--- config.mk ---
export PLATFORM = ihp-sg13g2
export DESIGN_NAME = adau1761_config_sequencer
export DESIGN_NICKNAME = d
export VERILOG_FILES = /design/src/rtl/adau1761_pkg.sv /design/src/rtl/adau1761_config_rom.sv /design/src/rtl/adau1761_config_sequencer.sv
export SDC_FILE = /design/constraint.sdc
export NUM_CORES = 1
export LEC_CHECK = 0
export BUFFER_PORTS_ARGS = -buffer_cell sg13g2_buf_2
export CAP_MARGIN = 20
export CORE_MARGIN = 35
export CORE_UTILIZATION = 35
export CTS_CLUSTER_SIZE = 7
export DETAILED_ROUTE_END_ITERATION = 10
export MAX_ROUTING_LAYER = Metal4
export PLACE_DENSITY = 0.53
export SETUP_SLACK_MARGIN = 0.1
export SYNTH_ARGS = -nofsm -noshare
export SYNTH_HDL_FRONTEND = slang
export SYNTH_SLANG_ARGS = --single-unit
--- constraint.sdc ---
create_clock -name clk -period 2.5 [get_ports clk]
set_input_delay 0.25 -clock clk [delete_from_list [all_inputs] [get_ports clk]]
set_output_delay 0.25 -clock clk [all_outputs]
set_load 0.01 [all_outputs]
--- src/rtl/adau1761_pkg.sv ---
// Shared definitions for the ADAU1761 configuration sequencer.
//   - command opcodes and the 34-bit command-table entry layout
//   - named ADAU1761 register addresses used by the board tables
//   - sequencer state encoding (also exported on the debug port)
package adau1761_pkg;

  typedef enum logic [1:0] {
    OP_WRITE = 2'd0,
    OP_DELAY = 2'd1,
    OP_POLL  = 2'd2,
    OP_END   = 2'd3
  } op_e;

  // op[1:0], addr[15:0], data[7:0], mask[7:0]
  typedef struct packed {
    op_e         op;
    logic [15:0] addr;
    logic [7:0]  data;
    logic [7:0]  mask;
  } entry_t;

  localparam int ENTRY_W = 34;

  localparam logic [15:0] REG_CLK_CTRL  = 16'h4000;
  localparam logic [15:0] REG_PLL_CTRL  = 16'h4002;
  localparam logic [15:0] REG_SER_PORT0 = 16'h4015;

  typedef enum logic [3:0] {
    ST_IDLE     = 4'd0,
    ST_FETCH    = 4'd1,
    ST_DECODE   = 4'd2,
    ST_ISSUE    = 4'd3,
    ST_WAIT_RSP = 4'd4,
    ST_DELAY    = 4'd5,
    ST_CHECK    = 4'd6,
    ST_GAP      = 4'd7,
    ST_DONE     = 4'd8,
    ST_ERROR    = 4'd9
  } state_e;

  function automatic entry_t mk_entry(input op_e op, input logic [15:0] addr,
                                      input logic [7:0] data, input logic [7:0] mask);
    entry_t e;
    e.op   = op;
    e.addr = addr;
    e.data = data;
    e.mask = mask;
    return e;
  endfunction

endpackage

--- src/rtl/adau1761_config_rom.sv ---
// Board command table for the ADAU1761 bring-up sequence.
// Synchronous read, one cycle latency: entry reflects the index sampled
// on the previous rising edge of clk.
//   clk    in   system clock
//   index  in   table index
//   entry  out  registered command-table entry
// Unused slots decode as END so a short table terminates cleanly.
module adau1761_config_rom
  import adau1761_pkg::*;
#(
  parameter  int NUM_ENTRIES = 32,
  localparam int IDX_W       = $clog2(NUM_ENTRIES)
) (
  input  logic             clk,
  input  logic [IDX_W-1:0] index,
  output entry_t           entry
);

  always_ff @(posedge clk) begin
    case (index)
      IDX_W'(0): entry <= mk_entry(OP_WRITE, REG_CLK_CTRL,  8'h01, 8'hFF);
      IDX_W'(1): entry <= mk_entry(OP_WRITE, REG_SER_PORT0, 8'h01, 8'hFF);
      IDX_W'(2): entry <= mk_entry(OP_DELAY, 16'h0000,      8'h03, 8'h00);
      // Wait for PLL lock (bit 1 of the PLL control register).
      IDX_W'(3): entry <= mk_entry(OP_POLL,  REG_PLL_CTRL,  8'h02, 8'h02);
      IDX_W'(4): entry <= mk_entry(OP_END,   16'h0000,      8'h00, 8'h00);
      default:   entry <= mk_entry(OP_END,   16'h0000,      8'h00, 8'h00);
    endcase
  end

endmodule

--- src/rtl/adau1761_config_sequencer.sv ---
// Walks the codec command table and feeds one register transaction at a
// time to the SPI transaction engine, waiting for each completion.
//   clk, resetn          clock, async active-low reset
//   start                pulse, (re)starts from entry 0 when not busy
//   busy/done/error      sequence status; error_index = failing entry
//   txn_*                request channel to the SPI engine
//   rsp_valid/rsp_rdata  completion pulse and read data
//   dbg_state            current FSM state
//
// Request channel: a request is transferred on the cycle where txn_valid
// and txn_ready are both high. While txn_valid is high and txn_ready low,
// txn_rnw/txn_addr/txn_wdata hold. txn_ready with txn_valid low is ignored.
// Only one request is ever outstanding; the next is not raised before the
// matching rsp_valid.
module adau1761_config_sequencer
  import adau1761_pkg::*;
#(
  parameter  int NUM_ENTRIES = 32,
  parameter  int DELAY_SHIFT = 10,
  parameter  int POLL_MAX    = 255,
  parameter  int POLL_GAP    = 64,
  localparam int IDX_W       = $clog2(NUM_ENTRIES)
) (
  input  logic             clk,
  input  logic             resetn,
  input  logic             start,
  output logic             busy,
  output logic             done,
  output logic             error,
  output logic [IDX_W-1:0] error_index,
  output logic             txn_valid,
  input  logic             txn_ready,
  output logic             txn_rnw,
  output logic [15:0]      txn_addr,
  output logic [7:0]       txn_wdata,
  input  logic             rsp_valid,
  input  logic [7:0]       rsp_rdata,
  output state_e           dbg_state
);

  localparam int DLY_W = 8 + DELAY_SHIFT;
  localparam int GAP_W = $clog2(POLL_GAP + 1);

  state_e           state;
  logic [IDX_W-1:0] index;
  entry_t           entry;
  logic [7:0]       poll_cnt;
  logic [7:0]       poll_nxt;
  logic [7:0]       rdata_q;
  logic [DLY_W-1:0] delay_cnt;
  logic [GAP_W-1:0] gap_cnt;
  logic             last_index;
  logic             poll_match;

  adau1761_config_rom #(.NUM_ENTRIES(NUM_ENTRIES)) u_rom (
    .clk   (clk),
    .index (index),
    .entry (entry)
  );

  // The ROM keeps re-reading the current index, so entry stays valid for
  // the whole time the FSM works on it.
  assign last_index = (index == IDX_W'(NUM_ENTRIES - 1));
  assign poll_match = ((rdata_q & entry.mask) == (entry.data & entry.mask));
  assign poll_nxt   = poll_cnt + 8'd1;
  assign dbg_state  = state;

  always_ff @(posedge clk or negedge resetn) begin
    if (!resetn) begin
      state       <= ST_IDLE;
      busy        <= 1'b0;
      done        <= 1'b0;
      error       <= 1'b0;
      error_index <= '0;
      txn_valid   <= 1'b0;
      txn_rnw     <= 1'b0;
      txn_addr    <= '0;
      txn_wdata   <= '0;
      index       <= '0;
      poll_cnt    <= '0;
      rdata_q     <= '0;
      delay_cnt   <= '0;
      gap_cnt     <= '0;
    end else begin
      case (state)
        ST_IDLE, ST_DONE, ST_ERROR: begin
          if (start) begin
            index    <= '0;
            done     <= 1'b0;
            error    <= 1'b0;
            poll_cnt <= '0;
            busy     <= 1'b1;
            state    <= ST_FETCH;
          end
        end
        ST_FETCH: state <= ST_DECODE;
        ST_DECODE: begin
          case (entry.op)
            OP_WRITE, OP_POLL: begin
              txn_valid <= 1'b1;
              txn_rnw   <= (entry.op == OP_POLL);
              txn_addr  <= entry.addr;
              txn_wdata <= (entry.op == OP_POLL) ? 8'h00 : entry.data;
              state     <= ST_ISSUE;
            end
            OP_DELAY: begin
              delay_cnt <= DLY_W'(entry.data) << DELAY_SHIFT;
              state     <= ST_DELAY;
            end
            default: begin
              done  <= 1'b1;
              busy  <= 1'b0;
              state <= ST_DONE;
            end
          endcase
        end
        ST_ISSUE: begin
          if (txn_ready) begin
            txn_valid <= 1'b0;
            state     <= ST_WAIT_RSP;
          end
        end
        ST_WAIT_RSP: begin
          if (rsp_valid) begin
            if (entry.op == OP_POLL) begin
              rdata_q <= rsp_rdata;
              state   <= ST_CHECK;
            end else if (last_index) begin
              error       <= 1'b1;
              error_index <= IDX_W'(NUM_ENTRIES - 1);
              busy        <= 1'b0;
              state       <= ST_ERROR;
            end else begin
              index <= index + 1'b1;
              state <= ST_FETCH;
            end
          end
        end
        ST_DELAY: begin
          // Leaves on the cycle the count would reach zero, so a load of N
          // spends N cycles here and a load of 0 spends one.
          if (delay_cnt < DLY_W'(2)) begin
            if (last_index) begin
              error       <= 1'b1;
              error_index <= IDX_W'(NUM_ENTRIES - 1);
              busy        <= 1'b0;
              state       <= ST_ERROR;
            end else begin
              index <= index + 1'b1;
              state <= ST_FETCH;
            end
          end else begin
            delay_cnt <= delay_cnt - 1'b1;
          end
        end
        ST_CHECK: begin
          if (poll_match) begin
            poll_cnt <= '0;
            if (last_index) begin
              error       <= 1'b1;
              error_index <= IDX_W'(NUM_ENTRIES - 1);
              busy        <= 1'b0;
              state       <= ST_ERROR;
            end else begin
              index <= index + 1'b1;
              state <= ST_FETCH;
            end
          end else if (poll_nxt == 8'(POLL_MAX)) begin
            poll_cnt    <= poll_nxt;
            error       <= 1'b1;
            error_index <= index;
            busy        <= 1'b0;
            state       <= ST_ERROR;
          end else begin
            poll_cnt <= poll_nxt;
            gap_cnt  <= GAP_W'(POLL_GAP);
            state    <= ST_GAP;
          end
        end
        ST_GAP: begin
          if (gap_cnt < GAP_W'(2)) begin
            txn_valid <= 1'b1;
            txn_rnw   <= 1'b1;
            txn_addr  <= entry.addr;
            txn_wdata <= 8'h00;
            state     <= ST_ISSUE;
          end else begin
            gap_cnt <= gap_cnt - 1'b1;
          end
        end
        default: state <= ST_IDLE;
      endcase
    end
  end

endmodule

==> impl_metrics.env, run 1 <==
export IMPL_cp_data_required_time_ns=2.67
export IMPL_synth_area_top_cells="dfrbpq_1, nor2_1, o21ai_1"
export IMPL_tns_ns=0
export IMPL_rsz0062_at_grt="false"
export IMPL_r2r_end="index[2]$_DFFE_PN0P_"
export IMPL_maxSlewViolCount=0
export IMPL_first_pass_iters=4
export IMPL_grt_max_degree=17
export IMPL_outcome="complete, but fails checks"
export IMPL_drtAntennaViolNets=0
export IMPL_grt_pass1_vias=3157
export IMPL_antenna_found_initial=0
export IMPL_fill_cells=1124
export IMPL_io_buffers=33
export IMPL_num_antenna_cells=0
export IMPL_cts_root_buf="buf_8"
export IMPL_finalClockSkew_ns=0.00755
export IMPL_worstSetupStartpoint="rdata_q[2]$_DFFE_PN0P_"
export IMPL_end_kind="flip-flop"
export IMPL_grt_total_usage_pct=5.85
export IMPL_finalSetupViolCount=0
export IMPL_peakVddDrop_uv=8270
export IMPL_rrSetupSlack_ns=0.87
export IMPL_yosys_area_top_type="dfrbpq_1"
export IMPL_h_tree_depth=4
export IMPL_syn2layout_area_growth_pct=16.9
export IMPL_synth_ff_type="dfrbpq_1"
export IMPL_regToRegStartpoint="rdata_q[2]$_DFFE_PN0P_"
export IMPL_avgSynthCellArea_um2=16.7
export IMPL_grt_first_pass_wirelength_mm=21.3
export IMPL_cts_buffer_depth=2
export IMPL_drtIter0Drc=111
export IMPL_cts_resized=0
export IMPL_post_route_period_util_pct=65.2
export IMPL_clk_transition_reported_paths_ns=0.03
export IMPL_critical_path_class="reg2reg"
export IMPL_max_stage_delay_ns=0.25
export IMPL_violations="fanout limit"
export IMPL_synth_most_common_cell="dfrbpq_1"
export IMPL_metal2_length_mm=6.99
export IMPL_cp_arrival_ns=1.80
export IMPL_row_count=35
export IMPL_yosys_top_cells_count="dfrbpq_1, nor2_1, o21ai_1"
export IMPL_ys_seq_area_share_pct=53.0
export IMPL_cts_tree="built"
export IMPL_insertion_delay_ns=0.29
export IMPL_relSlewSlack_pct=82.3
export IMPL_drv_cap=0
export IMPL_finalWeightedCongestion=0.626
export IMPL_cp_start_kind="flip-flop"
export IMPL_metal3_length_mm=6.32
export IMPL_final_util_pct=43.0
export IMPL_clkSinkCount=73
export IMPL_critPathSlowestCell="o21ai_1"
export IMPL_dieArea_um2=43600
export IMPL_die_h_um=209
export IMPL_dieWidth_um=209
export IMPL_fmax_mhz=613
export IMPL_hold_class="in2reg"
export IMPL_cts_buffers=17
export IMPL_drc_errors=0
export IMPL_gr_total_overflow=0
export IMPL_fin_nets=483
export IMPL_period_minus_slack_ns=1.63
export IMPL_worstPathMaxFanout=7
export IMPL_routed_top_layer="Metal4"
export IMPL_drv_fanout=1
export IMPL_tightestPinTransition_ns=0.445
export IMPL_dr_wl_metal4_um=224
export IMPL_syn_inst=405
export IMPL_finalHoldViolCount=0
export IMPL_wl_per_cell_um=28.5
export IMPL_synth_top_area_share_pct=53.0
export IMPL_crit_end="index[2]$_DFFE_PN0P_"
export IMPL_io_pins=51
export IMPL_core_area_um2=18400
export IMPL_initial_core_util_pct=36.7
export IMPL_reg2reg_depth=7
export IMPL_cts_setup_buffers=0
export IMPL_ys_seq_elements=73
export IMPL_viasPerCell=6.25
export IMPL_hold_buffers=0
export IMPL_wl_mm=13.5
export IMPL_dp_hpwl_mm=10.7
export IMPL_syn_cell_area_um2=6740
export IMPL_yosys_warnings=1
export IMPL_p_leak_nw=697
export IMPL_vias=2971
export IMPL_crit_chain="or4_1 > o21ai_1 > a21oi_2 > nor4_2 > buf_1 > and4_1 > nor3_1"
export IMPL_synth_distinct_cells=38
export IMPL_layout_drive_gt1_share_pct=13.1
export IMPL_nWellTaps=0
export IMPL_power_density_nw_per_um2=597
stage by stage:
step | total power (W) | setup WS, ns | cell area [um^2] | instances | hold WS (ns)
after detailed placement | 0.00336 | 0.896 | 7100 | 451 | 0.272
after CTS | 0.00474 | 0.870 | 7890 | 475 | 0.112
final | 0.00471 | 0.869 | 7890 | 475 | 0.127
after global routing | 0.00496 | 0.724 | 7890 | 475 | 0.111
after global placement | 0.00335 | 0.863 | 7100 | 451 | 0.262
after floorplan | 0.00304 | 1.10 | 6910 | 428 | 0.249
report_power, final:
part / switching, W / total [W] / internal (W)
clock: 0.000396 / 0.00136 / 0.000964
combinational: 0.000595 / 0.00104 / 0.000444
sequential: 0.000201 / 0.00231 / 0.00211
total: 0.00119 / 0.00471 / 0.00351
flip-flops by register name (all words and copies together), names as in the netlist:
register	count
txn_addr	3
error	1
gap_cnt	7
rdata_q	8
error_index	5
u_rom.entry	8
txn_wdata	2
txn_rnw	1
poll_cnt	8
index	5
delay_cnt	18
busy	1
txn_valid	1
dbg_state	4
done	1
critical path, delay by kind of cell, from the launching register on:
family          cells  cell delay, ns
flops               1            0.18
simple gates        4            0.67
compound gates      2            0.48
buf+inv             1            0.19
cell type report:
cell class | count | area [um^2] | share of cell area, %
Sequential cell | 73 | 3580 | 45.4
Timing Repair Buffer | 51 | 432 | 5.48
Tie cell | 25 | 181 | 2.30
Clock inverter | 7 | 38.1 | 0.483
Multi-Input combinational cell | 274 | 2760 | 35.0
Inverter | 28 | 152 | 1.93
Clock buffer | 17 | 749 | 9.50
worst min-delay path by stage:
stage / end / start / cells after the start / slack, ns
global route: txn_valid$_DFFE_PN0P_ / txn_ready / 2 / 0.11
CTS: txn_valid$_DFFE_PN0P_ / txn_ready / 2 / 0.11
floorplan: delay_cnt[17]$_DFFE_PN0P_ / delay_cnt[17]$_DFFE_PN0P_ / 2 / 0.25
detailed placement: delay_cnt[17]$_DFFE_PN0P_ / delay_cnt[17]$_DFFE_PN0P_ / 2 / 0.27
finish: txn_valid$_DFFE_PN0P_ / txn_ready / 2 / 0.13
global placement: delay_cnt[17]$_DFFE_PN0P_ / delay_cnt[17]$_DFFE_PN0P_ / 2 / 0.26
logic make-up (layout without fill, tap and decap cells):
group                  Yosys count  after routing  share of synthesized area, %
XOR/XNOR                        12             12                          2.58
flip-flops                      73             73                          53.0
other                            2             25                         0.215
AND/OR/NAND/NOR                161            161                          21.4
multiplexers                    15             15                          4.06
AO/OA/AOI/OAI                   86             86                          12.8
buffers and inverters           56            103                          5.89
placed cells by master, fill, tap and decap left out, drive strengths merged:
| master | n |
|---|---|
| and2 | 9 |
| xor2 | 6 |
| nor4 | 11 |
| nor3 | 14 |
| nand2b | 7 |
| dfrbpq | 73 |
| nand4 | 8 |
| or3 | 3 |
| nand3 | 10 |
| or2 | 7 |
| nand3b | 2 |
| a21o | 13 |
| inv | 35 |
| a21oi | 31 |
| o21ai | 35 |
| tiehi | 8 |
| buf | 68 |
| nor2 | 47 |
| and3 | 1 |
| xnor2 | 6 |
| nor2b | 5 |
| mux2 | 15 |
| a221oi | 3 |
| and4 | 4 |
| or4 | 1 |
| nand2 | 32 |
| a22oi | 4 |
| tielo | 17 |
per-layer routing:
metal	GRT usage (%)	vias to the layer above
Metal5	-	-
Metal4	0	0
Metal3	7.23	53
Metal2	9.97	1373
Metal1	-	1545
No activity file was read; power rests on OpenSTA's default activity.
==> run 2: changes to the inputs <==
- clock period: 2.5 -> 1.7 ns (I/O delays scaled with it)
==> run 2 against run 1 <==
The flow still finishes with violations (fanout limit). Critical path depth unchanged. Highest routed layer unchanged. First-iteration DRC count down 25%. Clock skew is 0.0061 ns higher. Largest cell class unchanged. Die area did not move.
==> impl_metrics.env, run 2 (synthesized netlist as in run 1, its figures left out) <==
export IMPL_outcome="complete, but fails checks"
export IMPL_violations="fanout limit"
export IMPL_finalSetupViolCount=0
export IMPL_mostFrequentLayoutCell="dfrbpq_1"
export IMPL_post_route_period_util_pct=88.1
export IMPL_io_pins=51
export IMPL_critical_path_depth=7
export IMPL_drtAntennaViolNets=0
export IMPL_dieWidth_um=209
export IMPL_cpLargestDelayFamily="simple AND/OR/NAND/NOR gates"
export IMPL_cts_root_buf="buf_8"
export IMPL_antenna_found_initial=0
export IMPL_end_kind="flip-flop"
export IMPL_critical_path_class="reg2reg"
export IMPL_grt_max_degree=17
export IMPL_worst_path_buf_inv=1
export IMPL_whs_ns=0.0389
export IMPL_tns_ns=0
export IMPL_hold_class="in2reg"
export IMPL_finalHoldViolCount=0
export IMPL_finalClockSkew_ns=0.0137
export IMPL_rrSetupSlack_ns=0.20
export IMPL_finalWeightedCongestion=0.628
export IMPL_regToRegStartpoint="delay_cnt[2]$_DFFE_PN0P_"
export IMPL_max_stage_delay_ns=0.24
export IMPL_dieArea_um2=43600
export IMPL_drv_cap=0
export IMPL_first_pass_iters=4
export IMPL_nWellTaps=0
export IMPL_period_minus_slack_ns=1.50
export IMPL_num_antenna_cells=0
export IMPL_fmax_mhz=667
export IMPL_core_area_um2=18400
export IMPL_grt_first_pass_wirelength_mm=21.2
export IMPL_syn2layout_area_growth_pct=19.1
export IMPL_crit_chain="nor4_2 > and4_2 > a21o_1 > buf_2 > nand2_1 > or3_1 > mux2_1"
export IMPL_wl_per_cell_um=27.9
export IMPL_setup_slack_ns=0.202
export IMPL_io_buffers=33
export IMPL_cts_tree="built"
export IMPL_grt_pass1_vias=3138
export IMPL_crit_end="dbg_state[3]$_DFFE_PN0P_"
export IMPL_drv_fanout=1
export IMPL_cts_buffers=17
export IMPL_worstHoldStart="txn_ready"
export IMPL_cts_buffer_depth=2
export IMPL_holdPathStages=2
export IMPL_vias=3044
export IMPL_row_count=35
export IMPL_clk_transition_reported_paths_ns=0.03
export IMPL_layout_common_cells="dfrbpq_1, nor2_1, inv_1, o21ai_1, buf_2"
export IMPL_wl_mm=13.8
export IMPL_insertion_delay_ns=0.30
export IMPL_critPathSlowestCell="and4_2"
export IMPL_die_h_um=209
export IMPL_power_density_nw_per_um2=867
export IMPL_viasPerCell=6.16
export IMPL_cp_start_kind="flip-flop"
export IMPL_gr_total_overflow=0
export IMPL_layout_drive_gt1_share_pct=13.0
export IMPL_cts_resized=0
export IMPL_cp_arrival_ns=1.68
export IMPL_largest_reg_flops=18
export IMPL_drtIter0Drc=83
export IMPL_reg2reg_depth=7
export IMPL_grt_total_usage_pct=5.91
export IMPL_rsz0062_at_grt="true"
export IMPL_cp_data_required_time_ns=1.88
export IMPL_clkSinkCount=73
export IMPL_fin_nets=502
export IMPL_hold_buffers=0
export IMPL_maxSlewViolCount=0
export IMPL_worstSetupStartpoint="delay_cnt[2]$_DFFE_PN0P_"
export IMPL_tightestPinTransition_ns=0.408
export IMPL_place_ws_ns=0.179
export IMPL_p_leak_nw=693
export IMPL_worstPathMaxFanout=7
export IMPL_r2r_end="dbg_state[3]$_DFFE_PN0P_"
export IMPL_relSlewSlack_pct=83.7
export IMPL_peakVddDrop_uv=7230
export IMPL_initial_core_util_pct=36.7
export IMPL_drc_errors=0
export IMPL_largest_register="delay_cnt"
export IMPL_dp_hpwl_mm=11.0
export IMPL_h_tree_depth=4
export IMPL_cts_setup_buffers=0
[run 2: worst register-to-register path, delay by kind of cell (launching register included)]
| kind | cells | stage delay (ns) |
|---|---|---|
| AND/OR/NAND/NOR | 4 | 0.72 |
| flip-flops | 1 | 0.20 |
| AO/OA/AOI/OAI | 1 | 0.16 |
| buffers and inverters | 1 | 0.15 |
| multiplexers | 1 | 0.14 |
[run 2: worst min-delay path by stage]
| stage | end | slack, ns |
|---|---|---|
| after global routing | txn_valid$_DFFE_PN0P_ | 0.01 |
| final | txn_valid$_DFFE_PN0P_ | 0.04 |
| after floorplan | txn_valid$_DFFE_PN0P_ | 0.24 |
| after CTS | txn_valid$_DFFE_PN0P_ | 0.01 |
| after detailed placement | delay_cnt[17]$_DFFE_PN0P_ | 0.27 |
| after global placement | delay_cnt[17]$_DFFE_PN0P_ | 0.26 |
[run 2: layout make-up]
| cell class | count | area, um^2 |
|---|---|---|
| tie cells | 25 | 181 |
| flip-flops and latches | 73 | 3580 |
| fillers | 1097 | 10300 |
| repair buffers | 70 | 579 |
| clock buffers | 17 | 749 |
| multi-input cells | 274 | 2760 |
| clock inverters | 7 | 38.1 |
| inverters | 28 | 152 |
[run 2: metrics by stage]
stage | utilization [%] | total power (W) | std cells | area, um^2
after global routing | 43.8 | 0.00733 | 494 | 8030
after floorplan | - | 0.00447 | 428 | 6910
after detailed placement | 39.2 | 0.00498 | 465 | 7200
after CTS | 43.5 | 0.00701 | 489 | 7990
after global placement | 39.2 | 0.00497 | 465 | 7200
final | 43.8 | 0.00696 | 494 | 8030
[run 2: power by group]
group	switching, W	internal (W)	total [W]
clock network	0.000579	0.00142	0.00200
logic	0.000869	0.000697	0.00157
registers	0.000302	0.00310	0.00340
total	0.00175	0.00521	0.00696
[run 2: per-layer routing]
metal	share of wire [%]	GRT usage, %	vias up	wire (um)
Metal1	-	-	1577	-
Metal2	51	10.0	1424	7070
Metal3	47	7.35	43	6520
Metal4	1.4	0	0	192
Metal5	0	-	-	0
==> run 3: changes to the inputs <==
- CORE_UTILIZATION: 35 -> 58
- PLACE_DENSITY: 0.53 -> 0.81
- SLEW_MARGIN: not set -> 20
==> run 3 against run 2 <==
Worst setup slack got worse by 0.015 ns. Non-clock buffer count fell by 4. The run still ends with fanout limit unresolved. Global-route usage rose by 1.9 points. Critical path type unchanged. Cell area fell by 4.4%. Highest routed layer unchanged. Via count rose by 1.4%.
==> impl_metrics.env, run 3 (synthesized netlist as in run 1, its figures left out) <==
export IMPL_largest_register="delay_cnt"
export IMPL_crit_end="rdata_q[1]$_DFFE_PN0P_"
export IMPL_power_w=0.00620
export IMPL_largest_reg_flops=18
export IMPL_p_sw_w=0.00169
export IMPL_cts_root_buf="buf_4"
export IMPL_finalHoldViolCount=0
export IMPL_finalSetupViolCount=0
export IMPL_antenna_found_initial=0
export IMPL_clk_transition_reported_paths_ns=0.03
export IMPL_grt_pass1_vias=3080
export IMPL_outcome="complete, but fails checks"
export IMPL_seq_area_um2=3580
export IMPL_rrSetupSlack_ns=0.19
export IMPL_fill_cells=507
export IMPL_end_kind="flip-flop"
export IMPL_postPlaceCellArea_um2=7150
export IMPL_critical_path_class="reg2reg"
export IMPL_layout_common_cells="dfrbpq_1, nor2_1, buf_2"
export IMPL_layout_drive_gt1_share_pct=14.1
export IMPL_hold_class="in2reg"
export IMPL_drv_fanout=1
export IMPL_violations="fanout limit"
export IMPL_worstSetupStartpoint="dbg_state[3]$_DFFE_PN0P_"
export IMPL_cp_start_kind="flip-flop"
export IMPL_cts_tree="built"
export IMPL_wl_mm=13.2
export IMPL_dieArea_um2=31600
export IMPL_swShare_pct=27.2
export IMPL_worstPathMaxFanout=8
export IMPL_finalWeightedCongestion=0.654
export IMPL_pwr_share_comb_pct=25.8
export IMPL_grt_first_pass_wirelength_mm=20.4
export IMPL_wl_per_cell_um=26.8
export IMPL_insertion_delay_ns=0.33
export IMPL_drv_cap=0
export IMPL_place_ws_ns=0.0861
export IMPL_multi_input_area_um2=2780
export IMPL_viasPerCell=6.30
export IMPL_io_buffers=33
export IMPL_syn2layout_area_growth_pct=13.9
export IMPL_drtAntennaViolNets=0
export IMPL_post_route_period_util_pct=89.0
export IMPL_tns_ns=0
export IMPL_finalClockSkew_ns=0.00580
export IMPL_clkPwrFrac_pct=19.1
export IMPL_peakVddDrop_uv=15200
export IMPL_whs_ns=0.0305
export IMPL_r2r_end="rdata_q[1]$_DFFE_PN0P_"
export IMPL_pwr_share_seq_pct=55.0
export IMPL_gr_total_overflow=0
export IMPL_row_count=27
export IMPL_cp_arrival_ns=1.73
export IMPL_h_tree_depth=4
export IMPL_p_leak_nw=248
export IMPL_nWellTaps=0
export IMPL_dp_hpwl_mm=10.2
export IMPL_grt_max_degree=17
export IMPL_dieWidth_um=178
export IMPL_num_antenna_cells=0
export IMPL_p_int_w=0.00451
export IMPL_first_pass_iters=5
export IMPL_fin_nets=498
export IMPL_relSlewSlack_pct=82.8
export IMPL_drtIter0Drc=257
export IMPL_vias=3086
export IMPL_clkSinkCount=73
export IMPL_core_area_um2=11000
export IMPL_power_density_nw_per_um2=808
export IMPL_mostFrequentLayoutCell="dfrbpq_1"
export IMPL_period_minus_slack_ns=1.51
export IMPL_fmax_mhz=661
export IMPL_design_area_um2=7680
export IMPL_drc_errors=0
export IMPL_reg2reg_depth=5
export IMPL_die_h_um=178
export IMPL_initial_core_util_pct=61.5
export IMPL_regToRegStartpoint="dbg_state[3]$_DFFE_PN0P_"
export IMPL_rsz0062_at_grt="false"
export IMPL_setup_slack_ns=0.187
export IMPL_grt_total_usage_pct=7.83
export IMPL_maxSlewViolCount=0
export IMPL_cp_data_required_time_ns=1.91
export IMPL_io_pins=51
export IMPL_tightestPinTransition_ns=0.431
export IMPL_cts_buffers=17
export IMPL_cts_buffer_depth=2
[run 3: changes by cell type in the layout (fill, tap and decap cells not counted), sizes merged]
cell	delta
dlygate4sd3	+1
buf	-5
[run 3: timing repair]
item	CTS	global route
hold buffers	1	0
endpoints found under the setup margin	0	25
gates resized for setup	0	4
setup buffers	0	7
endpoints found under the hold margin	1	0
[run 3: worst min path at each step]
stage / start / endpoint / cells after the start
final: rsp_rdata[3] / rdata_q[3]$_DFFE_PN0P_ / 2
after CTS: rsp_rdata[3] / rdata_q[3]$_DFFE_PN0P_ / 2
after global routing: rsp_rdata[5] / rdata_q[5]$_DFFE_PN0P_ / 2
after global placement: delay_cnt[17]$_DFFE_PN0P_ / delay_cnt[17]$_DFFE_PN0P_ / 2
after floorplan: txn_ready / txn_valid$_DFFE_PN0P_ / 1
after detailed placement: delay_cnt[17]$_DFFE_PN0P_ / delay_cnt[17]$_DFFE_PN0P_ / 2
[run 3: worst max-delay path: stages, from the launching register on]
cell      delay [ns]
dfrbpq_1        0.26
nand2b_1        0.22
nor4_1          0.40
buf_1           0.16
nand2_2         0.17
mux2_1          0.19
[run 3: metal layers]
metal	routed length (um)	track usage (%)
Metal2	6630	13.7
Metal3	5840	9.26
Metal4	678	0.126
Metal5	0	-
[run 3: area by class of cell]
class | instances | share of cell area, %
Multi-Input combinational cell | 274 | 36.2
Tie cell | 25 | 2.36
Clock inverter | 7 | 0.496
Timing Repair Buffer | 66 | 7.23
Sequential cell | 73 | 46.6
Clock buffer | 17 | 5.10
Inverter | 28 | 1.98
[run 3: power groups by stage]
stage / Sequential [W] / Clock (W) / Combinational [W]
after floorplan: 0.00334 / 0 / 0.00113
after global placement: 0.00341 / 0 / 0.00149
after detailed placement: 0.00343 / 0 / 0.00153
after CTS: 0.00341 / 0.00120 / 0.00155
after global routing: 0.00346 / 0.00127 / 0.00177
final: 0.00341 / 0.00119 / 0.00160
[run 3: stage by stage]
step                      instances  util (%)
after floorplan                 428         -
after global placement          458      65.2
after detailed placement        458      65.2
after CTS                       483      69.2
after global routing            490      70.0
final                           490      70.0
